`src/rtl/picorv32_ddr_bridge_if.sv`:
```
// PicoRV32 native memory bus plus single-word DDR request/response bus.
// The slave modport is the bridge; the master modport is the CPU/DDR environment around it.
interface picorv32_ddr_bridge_if #(
    parameter int DDR_ADDR_W = 16
);
    logic                  mem_valid;
    logic                  mem_instr;
    logic [31:0]           mem_addr;
    logic [31:0]           mem_wdata;
    logic [3:0]            mem_wstrb;
    logic                  mem_ready;
    logic [31:0]           mem_rdata;

    logic                  ddr_rd_req;
    logic                  ddr_wr_req;
    logic [DDR_ADDR_W-1:0] ddr_addr;
    logic [31:0]           ddr_wr_data;
    logic                  ddr_rd_valid;
    logic [31:0]           ddr_rd_data;
    logic                  ddr_wr_ack;

    modport slave (
        input  mem_valid, mem_instr, mem_addr, mem_wdata, mem_wstrb,
        input  ddr_rd_valid, ddr_rd_data, ddr_wr_ack,
        output mem_ready, mem_rdata,
        output ddr_rd_req, ddr_wr_req, ddr_addr, ddr_wr_data
    );

    modport master (
        output mem_valid, mem_instr, mem_addr, mem_wdata, mem_wstrb,
        output ddr_rd_valid, ddr_rd_data, ddr_wr_ack,
        input  mem_ready, mem_rdata,
        input  ddr_rd_req, ddr_wr_req, ddr_addr, ddr_wr_data
    );
endinterface

```
`src/rtl/picorv32_ddr_bridge.sv`:
```
// PicoRV32 native bus to single-word DDR bridge with read-modify-write for partial stores.
// Optional wait-state watchdog enabled by defining DDR_BRIDGE_TIMEOUT_EN.
module picorv32_ddr_bridge #(
    parameter int DDR_ADDR_W     = 16,
    parameter int TIMEOUT_CYCLES = 255
) (
    input  logic                 clk,
    input  logic                 resetn,
    picorv32_ddr_bridge_if.slave bus,
    output logic                 bus_err
);

    typedef enum logic [2:0] {
        ST_IDLE,
        ST_RD_WAIT,
        ST_RMW_RD,
        ST_RMW_WR,
        ST_WR_WAIT,
        ST_RESP
    } state_t;

    state_t                r_state;
    state_t                w_state_nxt;

    logic [DDR_ADDR_W-1:0] r_ddr_addr;
    logic [DDR_ADDR_W-1:0] w_ddr_addr_nxt;
    logic [31:0]           r_ddr_wr_data;
    logic [31:0]           w_ddr_wr_data_nxt;
    logic [31:0]           r_mem_rdata;
    logic [31:0]           w_mem_rdata_nxt;
    logic [31:0]           r_wdata;
    logic [31:0]           w_wdata_nxt;
    logic [3:0]            r_wstrb;
    logic [3:0]            w_wstrb_nxt;
    logic                  r_mem_ready;
    logic                  w_mem_ready_nxt;
    logic                  r_rd_req;
    logic                  w_rd_req_nxt;
    logic                  r_wr_req;
    logic                  w_wr_req_nxt;
    logic                  r_bus_err;
    logic                  w_bus_err_nxt;

    logic                  w_accept;
    logic                  w_out_of_range;
    logic                  w_timeout;
    logic [31:0]           w_merged;
    logic                  w_unused;

    assign w_accept       = (r_state == ST_IDLE) && bus.mem_valid && !r_mem_ready;
    assign w_out_of_range = |bus.mem_addr[31:DDR_ADDR_W+2];

    // NOTE: every always_comb output gets a default first, so no path can leave it unassigned (latch).
    always_comb begin
        w_merged = bus.ddr_rd_data;
        for (int i = 0; i < 4; i++) begin
            if (r_wstrb[i]) w_merged[8*i +: 8] = r_wdata[8*i +: 8];
        end
    end

`ifdef DDR_BRIDGE_TIMEOUT_EN
    localparam int TMR_W = $clog2(TIMEOUT_CYCLES + 1);

    logic [TMR_W-1:0] r_timer;

    // Restarts on every state change, so each wait state gets the full budget.
    always_ff @(posedge clk or negedge resetn) begin
        if (!resetn) begin
            r_timer <= '0;
        end else if (w_state_nxt != r_state) begin
            r_timer <= '0;
        end else if (r_state == ST_RD_WAIT || r_state == ST_RMW_RD || r_state == ST_WR_WAIT) begin
            r_timer <= r_timer + TMR_W'(1);
        end
    end

    assign w_timeout = (r_timer == TMR_W'(TIMEOUT_CYCLES - 1));
    assign w_unused  = ^{bus.mem_instr, bus.mem_addr[1:0]};
`else
    assign w_timeout = 1'b0;
    assign w_unused  = ^{bus.mem_instr, bus.mem_addr[1:0], TIMEOUT_CYCLES[0]};
`endif

    // State and registered outputs.
    // NOTE: sequential state uses non-blocking assignments so all registers update from pre-edge values.
    always_ff @(posedge clk or negedge resetn) begin
        if (!resetn) begin
            r_state       <= ST_IDLE;
            r_ddr_addr    <= '0;
            r_ddr_wr_data <= '0;
            r_mem_rdata   <= '0;
            r_wdata       <= '0;
            r_wstrb       <= '0;
            r_mem_ready   <= 1'b0;
            r_rd_req      <= 1'b0;
            r_wr_req      <= 1'b0;
            r_bus_err     <= 1'b0;
        end else begin
            r_state       <= w_state_nxt;
            r_ddr_addr    <= w_ddr_addr_nxt;
            r_ddr_wr_data <= w_ddr_wr_data_nxt;
            r_mem_rdata   <= w_mem_rdata_nxt;
            r_wdata       <= w_wdata_nxt;
            r_wstrb       <= w_wstrb_nxt;
            r_mem_ready   <= w_mem_ready_nxt;
            r_rd_req      <= w_rd_req_nxt;
            r_wr_req      <= w_wr_req_nxt;
            r_bus_err     <= w_bus_err_nxt;
        end
    end

    always_comb begin
        w_state_nxt = r_state;
        unique case (r_state)
            ST_IDLE: begin
                if (w_accept) begin
                    if (w_out_of_range)             w_state_nxt = ST_RESP;
                    else if (bus.mem_wstrb == 4'h0) w_state_nxt = ST_RD_WAIT;
                    else if (bus.mem_wstrb == 4'hF) w_state_nxt = ST_WR_WAIT;
                    else                            w_state_nxt = ST_RMW_RD;
                end
            end
            ST_RD_WAIT: if (bus.ddr_rd_valid || w_timeout) w_state_nxt = ST_RESP;
            ST_RMW_RD: begin
                if (bus.ddr_rd_valid)  w_state_nxt = ST_RMW_WR;
                else if (w_timeout)    w_state_nxt = ST_RESP;
            end
            ST_RMW_WR:  w_state_nxt = ST_WR_WAIT;
            ST_WR_WAIT: if (bus.ddr_wr_ack || w_timeout) w_state_nxt = ST_RESP;
            ST_RESP:    w_state_nxt = ST_IDLE;
            default:    w_state_nxt = ST_IDLE;
        endcase
    end

    // Next values of the registered outputs; a real response wins over a same-cycle timeout.
    always_comb begin
        w_ddr_addr_nxt    = r_ddr_addr;
        w_ddr_wr_data_nxt = r_ddr_wr_data;
        w_mem_rdata_nxt   = r_mem_rdata;
        w_wdata_nxt       = r_wdata;
        w_wstrb_nxt       = r_wstrb;
        w_mem_ready_nxt   = (w_state_nxt == ST_RESP);
        w_rd_req_nxt      = 1'b0;
        w_wr_req_nxt      = 1'b0;
        w_bus_err_nxt     = r_bus_err;
        unique case (r_state)
            ST_IDLE: begin
                if (w_accept) begin
                    w_ddr_addr_nxt  = bus.mem_addr[DDR_ADDR_W+1:2];
                    w_wdata_nxt     = bus.mem_wdata;
                    w_wstrb_nxt     = bus.mem_wstrb;
                    w_mem_rdata_nxt = '0;
                    if (w_out_of_range) begin
                        w_bus_err_nxt = 1'b1;
                    end else if (bus.mem_wstrb == 4'hF) begin
                        w_wr_req_nxt      = 1'b1;
                        w_ddr_wr_data_nxt = bus.mem_wdata;
                    end else begin
                        w_rd_req_nxt = 1'b1;
                    end
                end
            end
            ST_RD_WAIT: begin
                if (bus.ddr_rd_valid) begin
                    w_mem_rdata_nxt = bus.ddr_rd_data;
                end else if (w_timeout) begin
                    w_mem_rdata_nxt = 32'hDEAD_BEEF;
                    w_bus_err_nxt   = 1'b1;
                end
            end
            ST_RMW_RD: begin
                if (bus.ddr_rd_valid) begin
                    w_ddr_wr_data_nxt = w_merged;
                    w_wr_req_nxt      = 1'b1;
                end else if (w_timeout) begin
                    w_mem_rdata_nxt = 32'hDEAD_BEEF;
                    w_bus_err_nxt   = 1'b1;
                end
            end
            ST_WR_WAIT: begin
                if (!bus.ddr_wr_ack && w_timeout) begin
                    w_mem_rdata_nxt = 32'hDEAD_BEEF;
                    w_bus_err_nxt   = 1'b1;
                end
            end
            default: ;
        endcase
    end

    assign bus.mem_ready   = r_mem_ready;
    assign bus.mem_rdata   = r_mem_rdata;
    assign bus.ddr_rd_req  = r_rd_req;
    assign bus.ddr_wr_req  = r_wr_req;
    assign bus.ddr_addr    = r_ddr_addr;
    assign bus.ddr_wr_data = r_ddr_wr_data;
    assign bus_err         = r_bus_err;

endmodule

```
`src/flat_wrapper.sv`:
```
// flat-port wrapper written by rule: the top's interface ports become plain ports
module picorv32_ddr_bridge_flat 
#(
    parameter int DDR_ADDR_W     = 16,
    parameter int TIMEOUT_CYCLES = 255
)
  (clk, resetn, bus_err, bus_mem_valid, bus_mem_instr, bus_mem_addr, bus_mem_wdata, bus_mem_wstrb, bus_ddr_rd_valid, bus_ddr_rd_data, bus_ddr_wr_ack, bus_mem_ready, bus_mem_rdata, bus_ddr_rd_req, bus_ddr_wr_req, bus_ddr_addr, bus_ddr_wr_data);
  picorv32_ddr_bridge_if #(.DDR_ADDR_W(DDR_ADDR_W)) bus_i ();
  input  logic clk;
  input  logic resetn;
  output logic bus_err;
  input wire logic [$bits(bus_i.mem_valid)-1:0] bus_mem_valid;
  input wire logic [$bits(bus_i.mem_instr)-1:0] bus_mem_instr;
  input wire logic [$bits(bus_i.mem_addr)-1:0] bus_mem_addr;
  input wire logic [$bits(bus_i.mem_wdata)-1:0] bus_mem_wdata;
  input wire logic [$bits(bus_i.mem_wstrb)-1:0] bus_mem_wstrb;
  input wire logic [$bits(bus_i.ddr_rd_valid)-1:0] bus_ddr_rd_valid;
  input wire logic [$bits(bus_i.ddr_rd_data)-1:0] bus_ddr_rd_data;
  input wire logic [$bits(bus_i.ddr_wr_ack)-1:0] bus_ddr_wr_ack;
  output wire logic [$bits(bus_i.mem_ready)-1:0] bus_mem_ready;
  output wire logic [$bits(bus_i.mem_rdata)-1:0] bus_mem_rdata;
  output wire logic [$bits(bus_i.ddr_rd_req)-1:0] bus_ddr_rd_req;
  output wire logic [$bits(bus_i.ddr_wr_req)-1:0] bus_ddr_wr_req;
  output wire logic [$bits(bus_i.ddr_addr)-1:0] bus_ddr_addr;
  output wire logic [$bits(bus_i.ddr_wr_data)-1:0] bus_ddr_wr_data;
  assign bus_i.mem_valid = bus_mem_valid;
  assign bus_i.mem_instr = bus_mem_instr;
  assign bus_i.mem_addr = bus_mem_addr;
  assign bus_i.mem_wdata = bus_mem_wdata;
  assign bus_i.mem_wstrb = bus_mem_wstrb;
  assign bus_i.ddr_rd_valid = bus_ddr_rd_valid;
  assign bus_i.ddr_rd_data = bus_ddr_rd_data;
  assign bus_i.ddr_wr_ack = bus_ddr_wr_ack;
  assign bus_mem_ready = bus_i.mem_ready;
  assign bus_mem_rdata = bus_i.mem_rdata;
  assign bus_ddr_rd_req = bus_i.ddr_rd_req;
  assign bus_ddr_wr_req = bus_i.ddr_wr_req;
  assign bus_ddr_addr = bus_i.ddr_addr;
  assign bus_ddr_wr_data = bus_i.ddr_wr_data;
  picorv32_ddr_bridge #(.DDR_ADDR_W(DDR_ADDR_W), .TIMEOUT_CYCLES(TIMEOUT_CYCLES)) u_core (.clk(clk), .resetn(resetn), .bus(bus_i), .bus_err(bus_err));
endmodule
```
`config.mk`:
```
export PLATFORM = ihp-sg13g2
export DESIGN_NAME = picorv32_ddr_bridge_flat
export DESIGN_NICKNAME = d
export VERILOG_FILES = /design/src/rtl/picorv32_ddr_bridge_if.sv /design/src/rtl/picorv32_ddr_bridge.sv /design/src/flat_wrapper.sv
export SDC_FILE = /design/constraint.sdc
export NUM_CORES = 1
export LEC_CHECK = 0
export BUFFER_PORTS_ARGS = -buffer_cell sg13g2_buf_2
export CAP_MARGIN = 30
export CORE_AREA = 20 20 211 214
export DETAILED_ROUTE_END_ITERATION = 7
export DIE_AREA = 0 0 231 234
export GPL_TIMING_DRIVEN = 0
export PLACE_DENSITY_LB_ADDON = 0.08
export REMOVE_ABC_BUFFERS = 1
export SLEW_MARGIN = 15
export SYNTH_ARGS = -nofsm -noshare
export SYNTH_HDL_FRONTEND = slang
export SYNTH_SLANG_ARGS = --single-unit
```
`constraint.sdc`:
```
create_clock -name clk -period 1.67 [get_ports clk]
set_clock_uncertainty 0.05 [all_clocks]
set_input_delay 0.0835 -clock clk [delete_from_list [all_inputs] [get_ports clk]]
set_output_delay 0.0835 -clock clk [all_outputs]
set_load 0.03 [all_outputs]
```
Yosys cells after proc, flatten, opt, wreduce, memory -nomap -nowiden
Index checks and enable logic that the tools add are counted.
{"block": "op_classes", "n_eq_ne": 11, "mux": 29, "n_reduce_logical": 12}
{"operator": "2-to-1 mux 32 bit", "count": 6}
{"operator": "case mux 32 bit (2 select lines)", "count": 2}
{"operator": "2-to-1 mux 8 bit", "count": 4}
{"operator": "2-to-1 mux 3 bit", "count": 7}
{"operator": "case mux 3 bit (5 select lines)", "count": 1}
{"operator": "OR reduction 14 bit", "count": 1}
{"operator": "2-to-1 mux 1 bit", "count": 8}
{"operator": "!= test 2 bit, second input constant", "count": 4}
{"operator": "equality test 3 x 2 -> 1 bit, second input constant", "count": 2}
{"operator": "equality test 3 bit, second input constant", "count": 2}
{"operator": "AND reduction 3 bit", "count": 2}
{"operator": "AND reduction 5 bit", "count": 1}
{"operator": "equality test 4 bit, second input constant", "count": 1}
{"operator": "logical NOT 4 bit", "count": 1}
{"operator": "nonzero test 2 bit", "count": 2}
{"operator": "equality test 3 x 1 -> 1 bit, second input constant", "count": 1}
{"operator": "logical NOT 3 bit", "count": 1}
{"operator": "logical AND 1 bit", "count": 2}
{"operator": "!= test 2 x 1 -> 1 bit, second input constant", "count": 1}
{"operator": "case mux 1 bit (2 select lines)", "count": 1}
{"operator": "AND reduction 2 bit", "count": 1}
{"operator": "logical NOT 1 bit", "count": 1}
{"block": "word_totals", "regBits": 123, "output_inout_bits": 84}

Logic depth before layout (Yosys ltp)
Gate-level depths: netlist (run 1).
{"block": "logic_depth", "depth_word": 7, "mapped_depth": 7, "depth_no_buf": 4}

Least setup slack after synthesis (run 1)
No wires, ideal clock.
{"block": "synth_timing", "path_type": "input to register", "startpoint": "in bus_mem_addr[29]", "endpoint": "reg u_core.r_ddr_wr_data[10], in the netlist u_core.bus.ddr_wr_data[10]", "setup_ps": 122, "arrival_ps": 1000, "required_ps": 1498, "path_slack_ps": 497, "cell_stages": 7, "n_path_buf": 3, "cell_sequence": "nor4_2 -> nand4_1 -> buf_4 -> a221oi_1 -> buf_8 -> buf_16 -> mux2_1"}
{"block": "synth_via", "elab_chain_len": 3}
{"element": "start, declared", "line_no": "flat_wrapper.sv:14", "text": "input wire logic [$bits(bus_i.mem_addr)-1:0] bus_mem_addr;"}
{"element": "OR reduction 14 bit", "line_no": "picorv32_ddr_bridge.sv:51", "text": "assign w_out_of_range = |bus.mem_addr[31:DDR_ADDR_W+2];"}
{"element": "!= test 2 bit (no line)"}
{"element": "AND reduction 5 bit (no line)"}
{"element": "end signal, assigned", "line_no": "picorv32_ddr_bridge.sv:101", "text": "r_ddr_wr_data <= w_ddr_wr_data_nxt;"}
{"element": "end, declared", "line_no": "picorv32_ddr_bridge.sv:27", "text": "logic [31:0] r_ddr_wr_data;"}
No other way between the ends.
A chain may end at the register's enable or synchronous reset.

Final worst setup path (run 1)
{"block": "layout_timing", "startpoint": "in bus_mem_wstrb[1]", "endpoint": "reg u_core.r_ddr_wr_data[14], in the netlist u_core.bus.ddr_wr_data[14]"}
{"block": "layout_via", "elab_chain_len": 3}
{"element": "start, declared", "line_no": "flat_wrapper.sv:16", "text": "input wire logic [$bits(bus_i.mem_wstrb)-1:0] bus_mem_wstrb;"}
{"element": "equality test 4 bit", "line_no": "picorv32_ddr_bridge.sv:155", "text": "end else if (bus.mem_wstrb == 4'hF) begin"}
{"element": "!= test 2 bit (no line)"}
{"element": "AND reduction 5 bit (no line)"}
No other way between the ends.

==> flow_summary.json, run 1 <==
{
  "wl_per_cell_microns": 36.79,
  "synth_cell_types": 27,
  "grt_overflow": 0,
  "swShare": 0.2341,
  "rows": 50,
  "p_clk_frac": 0.309,
  "critPathCaptureType": "register",
  "drtAntennaViolNets": 0,
  "h-tree-depth": 5,
  "antenna_found_initial": 0,
  "synthesis.instances": 405,
  "min_path_type": "input port to async pin",
  "vias": 4290,
  "rsz0062_at_grt": "false",
  "startpoint_type": "input port",
  "worst_pin_slew_ns": 0.4188,
  "syn_to_final_growth_pct": 44.54,
  "final_max_slew_viol_count": 0,
  "drc": 0,
  "cp_cell_sequence": "dlygate4sd3_1 > buf_2 > and4_1 > nand3_1 > a221oi_1 > buf_2 > buf_1 > buf_2 > mux2_1",
  "track_usage": 0.06883,
  "die-height_microns": 234,
  "crit_family": "buffers and inverters",
  "chipWidth_microns": 231,
  "dp_hpwl_microns": 21100,
  "grt_pass1_vias": 5029,
  "critPathKind": "input port to register",
  "synth_area_sq_mm": 0.01044,
  "numCtsBuffers": 49,
  "p_int_uw": 9911,
  "ioPinCount": 190,
  "yosysTopAreaCellShare": 0.5772,
  "ir_worst_vdd_mv": 6.913,
  "clkSlewWorstSetupHoldPaths_ns": 0.02,
  "cts_tree": "built",
  "synth_largest_area_cell": "dfrbpq_1",
  "via_per_inst": 5.675,
  "drv_fanout": 1,
  "pre_cts_ws_ns": -0.6451,
  "critical_path.startpoint": "bus_mem_wstrb[1]",
  "synthTopCellsByArea": "dfrbpq_1 (58%), mux2_1 (31%), and2_1 (3.0%), buf_16 (1.3%), buf_2 (0.87%)",
  "slew_headroom": 0.8330,
  "drt_iter0_drc": 113,
  "grt_max_degree": 17,
  "cpMaxStageDelayCell": "dlygate4sd3_1",
  "synth-seq-cells": 123,
  "seq_area_frac_synth": 0.5772,
  "crit_top_cell": "buf_2",
  "power_density_mw_per_mm2": 857.7,
  "outcome": "complete, but fails checks",
  "critPathMaxStageDelay_ns": 0.36,
  "drt_first_pass_iters": 4,
  "yosys_warnings": 1,
  "setup_ws_ns": 0.1263,
  "finalCritPeriodShare": 0.9244,
  "violations": "max-fanout violations",
  "leakage_uw": 1.442,
  "final_util": 0.4190,
  "placed_area_sq_mm": 0.01209,
  "port_buffers": 186,
  "power_frac_seq": 0.440,
  "hold_viol": 0,
  "cts.sinks": 123,
  "fin_nets": 859,
  "design_area_sq_mm": 0.01509,
  "clock_latency_ns": 0.37,
  "rr_startpoint": "u_core.r_state[1]$_DFF_PN0_",
  "grt_pass1_wl_microns": 40820,
  "antenna_cells": 0,
  "combPwrFrac": 0.251,
  "cp_num_buf_inv": 5,
  "required_ns": 1.87,
  "taps": 0,
  "ys.flop_type": "dfrbpq_1",
  "setup_viol": 0,
  "syn_area_per_cell_sq_um": 25.78,
  "cp_max_fo": 8,
  "crit_arrival_ns": 1.74,
  "place_congestion": 0.5624,
  "start_util": 0.2899,
  "cts_max_path_buffers": 3,
  "coreArea_sq_mm": 0.03602,
  "drive_above_1_share": 0.3399,
  "wl_microns": 27810,
  "cts-root-buf": "buf_8",
  "yosysMostFrequentCell": "mux2_1",
  "drv_cap": 0,
  "fin_crit_ns": 1.544,
  "die-area_sq_mm": 0.05405,
  "clock.fmax_ghz": 0.6478,
  "synthTopCellsByCount": "mux2_1 (180), dfrbpq_1 (123), and2_1 (34), buf_2 (10), buf_1 (9)",
  "p_switching_uw": 3030
}
==> power groups by stage <==
stage               sequential (uW)  clock, uW  combinational, uW
floorplan                      6180          0               1530
global placement               5830          0               2950
detailed placement             5720          0               3160
CTS                            5710       4060               3310
global route                   5790       4220               3530
finish                         5690       4000               3250
==> cell type report <==
class / count / area [sq um]
Multi-Input combinational cell: 249 / 3974
Clock buffer: 49 / 1504
Sequential cell: 123 / 6026
Clock inverter: 5 / 27.22
Fill cell: 2138 / 20930
Inverter: 4 / 21.77
Timing Repair Buffer: 326 / 3538
==> state kept, by name, summed over array words and instances (netlist names) <==
name,count
u_core.bus.ddr_wr_req,1
u_core.r_wstrb,4
u_core.r_wdata,32
u_core.bus_err,1
u_core.bus.ddr_addr,16
u_core.bus.mem_ready,1
u_core.bus.ddr_wr_data,32
u_core.bus.ddr_rd_req,1
u_core.r_state,3
u_core.bus.mem_rdata,32
==> cell usage in the layout (no fill, tap or decap), types with 9 or more instances in the layout <==
master	Yosys	layout
buf_2	10	196
mux2_1	180	180
dfrbpq_1	123	123
dlygate4sd3_1	0	86
buf_1	9	39
and2_1	34	33
buf_8	3	33
buf_16	3	16
inv_1	4	9
==> stage by stage <==
stage                     hold WS (ns)  setup TNS, ns  instances  total power, uW
after detailed placement        0.2231         -29.27        615             8882
after global routing           0.05099              0        756            13540
final                          0.03484              0        756            12940
after global placement          0.2235        -159.05        562             8780
after CTS                      0.04730              0        756            13080
after floorplan                 0.1305         -38.05        376             7717
==> metal layers <==
layer	GRT usage	vias to the layer above	routed length, microns
Metal1	-	2246	-
Metal2	0.1682	2023	15050
Metal3	0.1132	21	12650
Metal4	0	0	113
Metal5	0	-	0
==> cell families (layout without fill, tap and decap cells) <==
logic type,count (synthesis),after routing,synth area share
and+or+nand+nor,59,59,0.05579
DFF,123,123,0.5772
buffers and inverters,33,384,0.04241
AOI/OAI and AO/OA,10,10,0.01181
muxes,180,180,0.3128
==> final timing paths <==
kind,slack [ns],depth (start not counted),to
min in group clk,0.07,5,u_core.r_state[2]$_DFF_PN0_
setup reg to reg,0.14,5,u_core.bus.ddr_addr[0]$_DFFE_PN0P_
max in group asynchronous,0.99,4,u_core.bus.ddr_wr_data[26]$_DFFE_PN0P_
hold / removal,0.03,2,u_core.r_wdata[8]$_DFFE_PN0P_
hold reg to reg,0.23,1,u_core.bus_err$_DFFE_PN0P_
setup / recovery,0.13,9,u_core.bus.ddr_wr_data[14]$_DFFE_PN0P_
==> repair_timing <==
| item | in CTS | in global routing |
|---|---|---|
| pin swaps | 2 | 0 |
| resized for setup | 8 | 11 |
| endpoints found under the hold margin | 120 | 0 |
| setup buffers | 4 | 0 |
| setup endpoints to repair | 56 | 61 |
| hold buffers | 86 | 0 |
Note: power is estimated with default switching activity, not from simulation.
==> inputs of run 2 (changes only) <==
--- a/config.mk
+++ b/config.mk
@@ -13,6 +13,7 @@
 export GPL_TIMING_DRIVEN = 0
 export PLACE_DENSITY_LB_ADDON = 0.08
 export REMOVE_ABC_BUFFERS = 1
+export SETUP_SLACK_MARGIN = 0.2
 export SLEW_MARGIN = 15
 export SYNTH_ARGS = -nofsm -noshare
 export SYNTH_HDL_FRONTEND = slang
==> flow_summary.json, run 2 (synthesis results as in run 1) <==
{
  "fillers": 2128,
  "metal4WireLength_microns": 162,
  "wl_metal3_microns": 12700,
  "cp_cell_sequence": "nor2b_2 > and2_1 > buf_4 > buf_8 > a21oi_2 > buf_8 > buf_8 > buf_4 > mux2_1",
  "numCtsBuffers": 49,
  "p_clk_frac": 0.306,
  "required_ns": 1.87,
  "p_switching_uw": 3053,
  "topRoutingLayerUsed": "Metal4",
  "whs_ns": 0.03758,
  "coreArea_sq_mm": 0.03602,
  "rsz0062_at_grt": "true",
  "slew_headroom": 0.8448,
  "h-tree-depth": 5,
  "crit_arrival_ns": 1.59,
  "wl_per_cell_microns": 36.59,
  "drv_fanout": 1,
  "die-area_sq_mm": 0.05405,
  "critPathMaxStageDelay_ns": 0.22,
  "drive_above_1_share": 0.3543,
  "clock.fmax_ghz": 0.7160,
  "place_congestion": 0.5624,
  "clock_latency_ns": 0.37,
  "violations": "max-fanout violations",
  "antenna_cells": 0,
  "power_density_mw_per_mm2": 858.0,
  "fin_crit_ns": 1.397,
  "drv_cap": 0,
  "via_per_inst": 5.692,
  "final_max_slew_viol_count": 0,
  "outcome": "complete, but fails checks",
  "cts-root-buf": "buf_8",
  "cts_max_path_buffers": 3,
  "r2r_slack_ns": 0.27,
  "rows": 50,
  "critPathKind": "register to register",
  "cts.sinks": 123,
  "crit_top_cell": "buf_8",
  "die-height_microns": 234,
  "hold_viol": 0,
  "antenna_found_initial": 0,
  "swShare": 0.2335,
  "final_common_cell": "buf_2",
  "drt_iter0_drc": 126,
  "cpMaxStageDelayCell": "dfrbpq_1",
  "track_usage": 0.06896,
  "critPathCaptureType": "register",
  "wl_microns": 27880,
  "chipWidth_microns": 231,
  "start_util": 0.2899,
  "clkSlewWorstSetupHoldPaths_ns": 0.02,
  "p_int_uw": 10020,
  "ir_worst_vdd_mv": 5.827,
  "cp_max_fo": 8,
  "grt_pass1_vias": 5040,
  "worst_pin_slew_ns": 0.3892,
  "finalCritPeriodShare": 0.8363,
  "drt_first_pass_iters": 6,
  "vias": 4337,
  "syn_to_final_growth_pct": 45.97,
  "port_buffers": 186,
  "leakage_uw": 1.436,
  "fin_nets": 865,
  "metal2_length_microns": 15020,
  "startpoint_type": "register",
  "drc": 0,
  "grt_pass1_wl_microns": 40870,
  "power_uw": 13070,
  "min_path_type": "input port to async pin",
  "power_frac_seq": 0.436,
  "grt_overflow": 0,
  "finalSetupTns_ns": 0,
  "drtAntennaViolNets": 0,
  "grt_max_degree": 17,
  "dp_hpwl_microns": 21100,
  "setup_viol": 0,
  "cts_tree": "built",
  "taps": 0,
  "ioPinCount": 190,
  "combPwrFrac": 0.258,
  "final_cell_mix": "buf_2 (201), mux2_1 (180), dfrbpq_1 (122)"
}
[run 2: cell types whose count changed in the layout (fill, tap and decap cells not counted), moves of 2 or more]
cell | previous run | this run
buf_8 | 33 | 39
buf_2 | 196 | 201
buf_1 | 39 | 35
nor2b_1 | 5 | 3
nor2b_2 | 0 | 2
[run 2: final cells by class]
class | instances | area (sq um) | area share
sequential | 123 | 6027 | 0.3955
clock buffer | 49 | 1504 | 0.09870
timing repair buffer | 332 | 3680 | 0.2415
inverter | 4 | 21.77 | 0.001429
clock inverter | 5 | 27.22 | 0.001786
multi-input combinational | 249 | 3979 | 0.2611
[run 2: worst max-delay path: cells and delay by family (launching register included)]
| kind | cells | cell delay [ns] |
|---|---|---|
| buffers and inverters | 5 | 0.55 |
| AOI/OAI and AO/OA | 1 | 0.07 |
| and+or+nand+nor | 2 | 0.24 |
| DFF | 1 | 0.22 |
| muxes | 1 | 0.14 |
[run 2: per-stage QoR]
stage                     instances  instance area (sq um)  worst slack, ns  utilization
final                           762                  15240           0.2734       0.4231
after floorplan                 376                  10020          -0.9935            -
after global placement          562                  11710           -2.735       0.3250
after detailed placement        615                  12090          -0.6451       0.3357
after global routing            762                  15240           0.1987       0.4231
after CTS                       760                  15200           0.2009       0.4219
[run 2: power by group through the flow]
stage | clock network [uW] | logic [uW] | registers [uW]
after global placement | 0 | 2950 | 5830
after detailed placement | 0 | 3160 | 5720
after floorplan | 0 | 1530 | 6180
final | 4000 | 3380 | 5690
after global routing | 4220 | 3660 | 5790
after CTS | 4060 | 3440 | 5710
[run 2: worst paths after layout]
check | start | end | depth (start not counted)
min in group clk | bus_mem_wstrb[2] | u_core.bus.ddr_rd_req$_DFF_PN0_ | 3
max in group asynchronous | resetn | u_core.bus.ddr_wr_data[26]$_DFFE_PN0P_ | 4
setup reg to reg | u_core.r_state[0]$_DFF_PN0_ | u_core.bus.mem_rdata[29]$_DFFE_PN0P_ | 9
hold / removal | resetn | u_core.r_wdata[8]$_DFFE_PN0P_ | 2
setup / recovery | u_core.r_state[0]$_DFF_PN0_ | u_core.bus.mem_rdata[29]$_DFFE_PN0P_ | 9
hold reg to reg | u_core.bus_err$_DFFE_PN0P_ | u_core.bus_err$_DFFE_PN0P_ | 1
[run 2: what timing repair did]
item / 4_1_cts / 5_1_grt
hold buffers: 85 / 0
pin swaps: 2 / 1
resized for setup: 30 / 10
setup buffers: 6 / 2
endpoints found under the hold margin: 119 / 0
endpoints found under the setup margin: 85 / 79
[run 2: metal layers]
layer	GRT usage	up-vias
Metal4	0	0
Metal5	0	-
Metal2	0.1680	2042
Metal3	0.1138	37
Metal1	-	2258
==> inputs of run 3 (changes only) <==
==> constraint.sdc (replaced) <==
create_clock -name clk -period 1.4 [get_ports clk]
set_clock_uncertainty 0.05 [all_clocks]
set_input_delay 0.07 -clock clk [delete_from_list [all_inputs] [get_ports clk]]
set_output_delay 0.07 -clock clk [all_outputs]
set_load 0.03 [all_outputs]
==> flow_summary.json, run 3 (synthesis results as in run 1) <==
{
  "start_util": 0.2899,
  "final_common_cell": "buf_2",
  "drv_fanout": 1,
  "dp_hpwl_microns": 21100,
  "critPathKind": "register to register",
  "grt_pass1_vias": 5139,
  "syn_to_final_growth_pct": 54.73,
  "outcome": "complete, but fails checks",
  "fin_nets": 895,
  "coreArea_sq_mm": 0.03602,
  "clock.fmax_ghz": 0.7778,
  "cp_max_fo": 8,
  "fin_crit_ns": 1.286,
  "place_congestion": 0.5624,
  "whs_ns": 0.02257,
  "wl_per_cell_microns": 36.21,
  "startpoint_type": "register",
  "min_path_type": "input port to async pin",
  "cts_max_path_buffers": 3,
  "final_max_slew_viol_count": 0,
  "leakage_uw": 1.402,
  "drtAntennaViolNets": 0,
  "critical_path.startpoint": "u_core.r_state[2]$_DFF_PN0_",
  "ioPinCount": 190,
  "numCtsBuffers": 49,
  "place_inst": 615,
  "drv_cap": 0,
  "wl_microns": 28680,
  "h-tree-depth": 5,
  "critPathMaxStageDelay_ns": 0.19,
  "taps": 0,
  "cp_cell_sequence": "buf_2 > nor2b_2 > buf_1 > and2_1 > buf_8 > buf_16 > a21oi_2 > buf_8 > buf_16 > buf_16 > mux2_1",
  "vias": 4444,
  "track_usage": 0.07027,
  "cts_tree": "built",
  "final_cell_mix": "buf_2 (200), mux2_1 (180), dfrbpq_1 (120)",
  "cts-root-buf": "buf_8",
  "rsz0062_at_grt": "true",
  "setup_viol": 0,
  "port_buffers": 186,
  "ir_worst_vdd_mv": 6.859,
  "worst_pin_slew_ns": 0.3200,
  "antenna_found_initial": 0,
  "die-area_sq_mm": 0.05405,
  "via_per_inst": 5.611,
  "critPathCaptureType": "register",
  "drc": 0,
  "die-height_microns": 234,
  "grt_max_degree": 17,
  "drt_first_pass_iters": 4,
  "cpMaxStageDelayCell": "dfrbpq_2",
  "chipWidth_microns": 231,
  "slew_headroom": 0.8724,
  "finalCritPeriodShare": 0.9184,
  "drive_above_1_share": 0.3737,
  "finalSetupTns_ns": 0,
  "r2r_slack_ns": 0.11,
  "clkSlewWorstSetupHoldPaths_ns": 0.03,
  "crit_top_cell": "buf_16",
  "rows": 50,
  "grt_pass1_wl_microns": 41640,
  "power_density_mw_per_mm2": 1014,
  "violations": "max-fanout violations",
  "crit_arrival_ns": 1.48,
  "required_ns": 1.60,
  "hold_viol": 0,
  "finalNonFillerCells": 792,
  "grt_overflow": 0,
  "drt_iter0_drc": 105,
  "antenna_cells": 0,
  "rr_startpoint": "u_core.r_state[2]$_DFF_PN0_",
  "clock_latency_ns": 0.37,
  "cts.sinks": 123
}
[run 3: what timing repair did]
item                                   4_1_cts  5_1_grt
setup buffers                               31        6
endpoints found under the hold margin      119        2
setup endpoints to repair                  110       98
pin swaps                                    6        5
hold buffers                                85        1
resized for setup                           79       32
[run 3: routing by layer]
metal | GRT usage | wire, microns | share of wire
Metal2 | 0.1715 | 15570 | 0.54
Metal3 | 0.1150 | 12910 | 0.45
Metal4 | 0.0008954 | 196 | 0.0068
Metal5 | 0 | 0 | 0
[run 3: power breakdown]
group	total [uW]	internal [uW]	switching, uW
clock	4770	3390	1380
combinational	4800	2790	2010
sequential	6800	6400	402
total	16400	12600	3800
[run 3: through the flow]
step | utilization | setup WS (ns) | area (sq um) | power, uW
floorplan | - | -1.250 | 10020 | 9205
global placement | 0.3250 | -2.991 | 11710 | 10470
detailed placement | 0.3357 | -0.9151 | 12090 | 10600
CTS | 0.4386 | 0.1592 | 15800 | 16330
global route | 0.4485 | 0.03068 | 16150 | 17110
finish | 0.4485 | 0.1143 | 16150 | 16380
[run 3: worst max-delay path: cells and delay by family (launching register included)]
family | cells | cell delay (ns)
AND/OR/NAND/NOR | 2 | 0.17
AO/OA/AOI/OAI | 1 | 0.06
flip-flops | 1 | 0.19
buffers and inverters | 7 | 0.57
multiplexers | 1 | 0.13
[run 3: final timing paths]
kind,end,cells after the start
max,u_core.bus.mem_rdata[29]$_DFFE_PN0P_,11
min,u_core.r_wdata[8]$_DFFE_PN0P_,2
max reg2reg,u_core.bus.mem_rdata[29]$_DFFE_PN0P_,11
min reg2reg,u_core.bus_err$_DFFE_PN0P_,1
max in group asynchronous,u_core.bus.ddr_wr_data[26]$_DFFE_PN0P_,4
min in group clk,u_core.bus.ddr_rd_req$_DFF_PN0_,3
[run 3: area by class of cell]
cell class / count / area, sq um
timing repair buffer: 362 / 4590
inverter: 4 / 21.77
fill: 2078 / 19860
clock inverter: 5 / 27.22
sequential: 123 / 6031
clock buffer: 49 / 1504
multi-input combinational: 249 / 3979
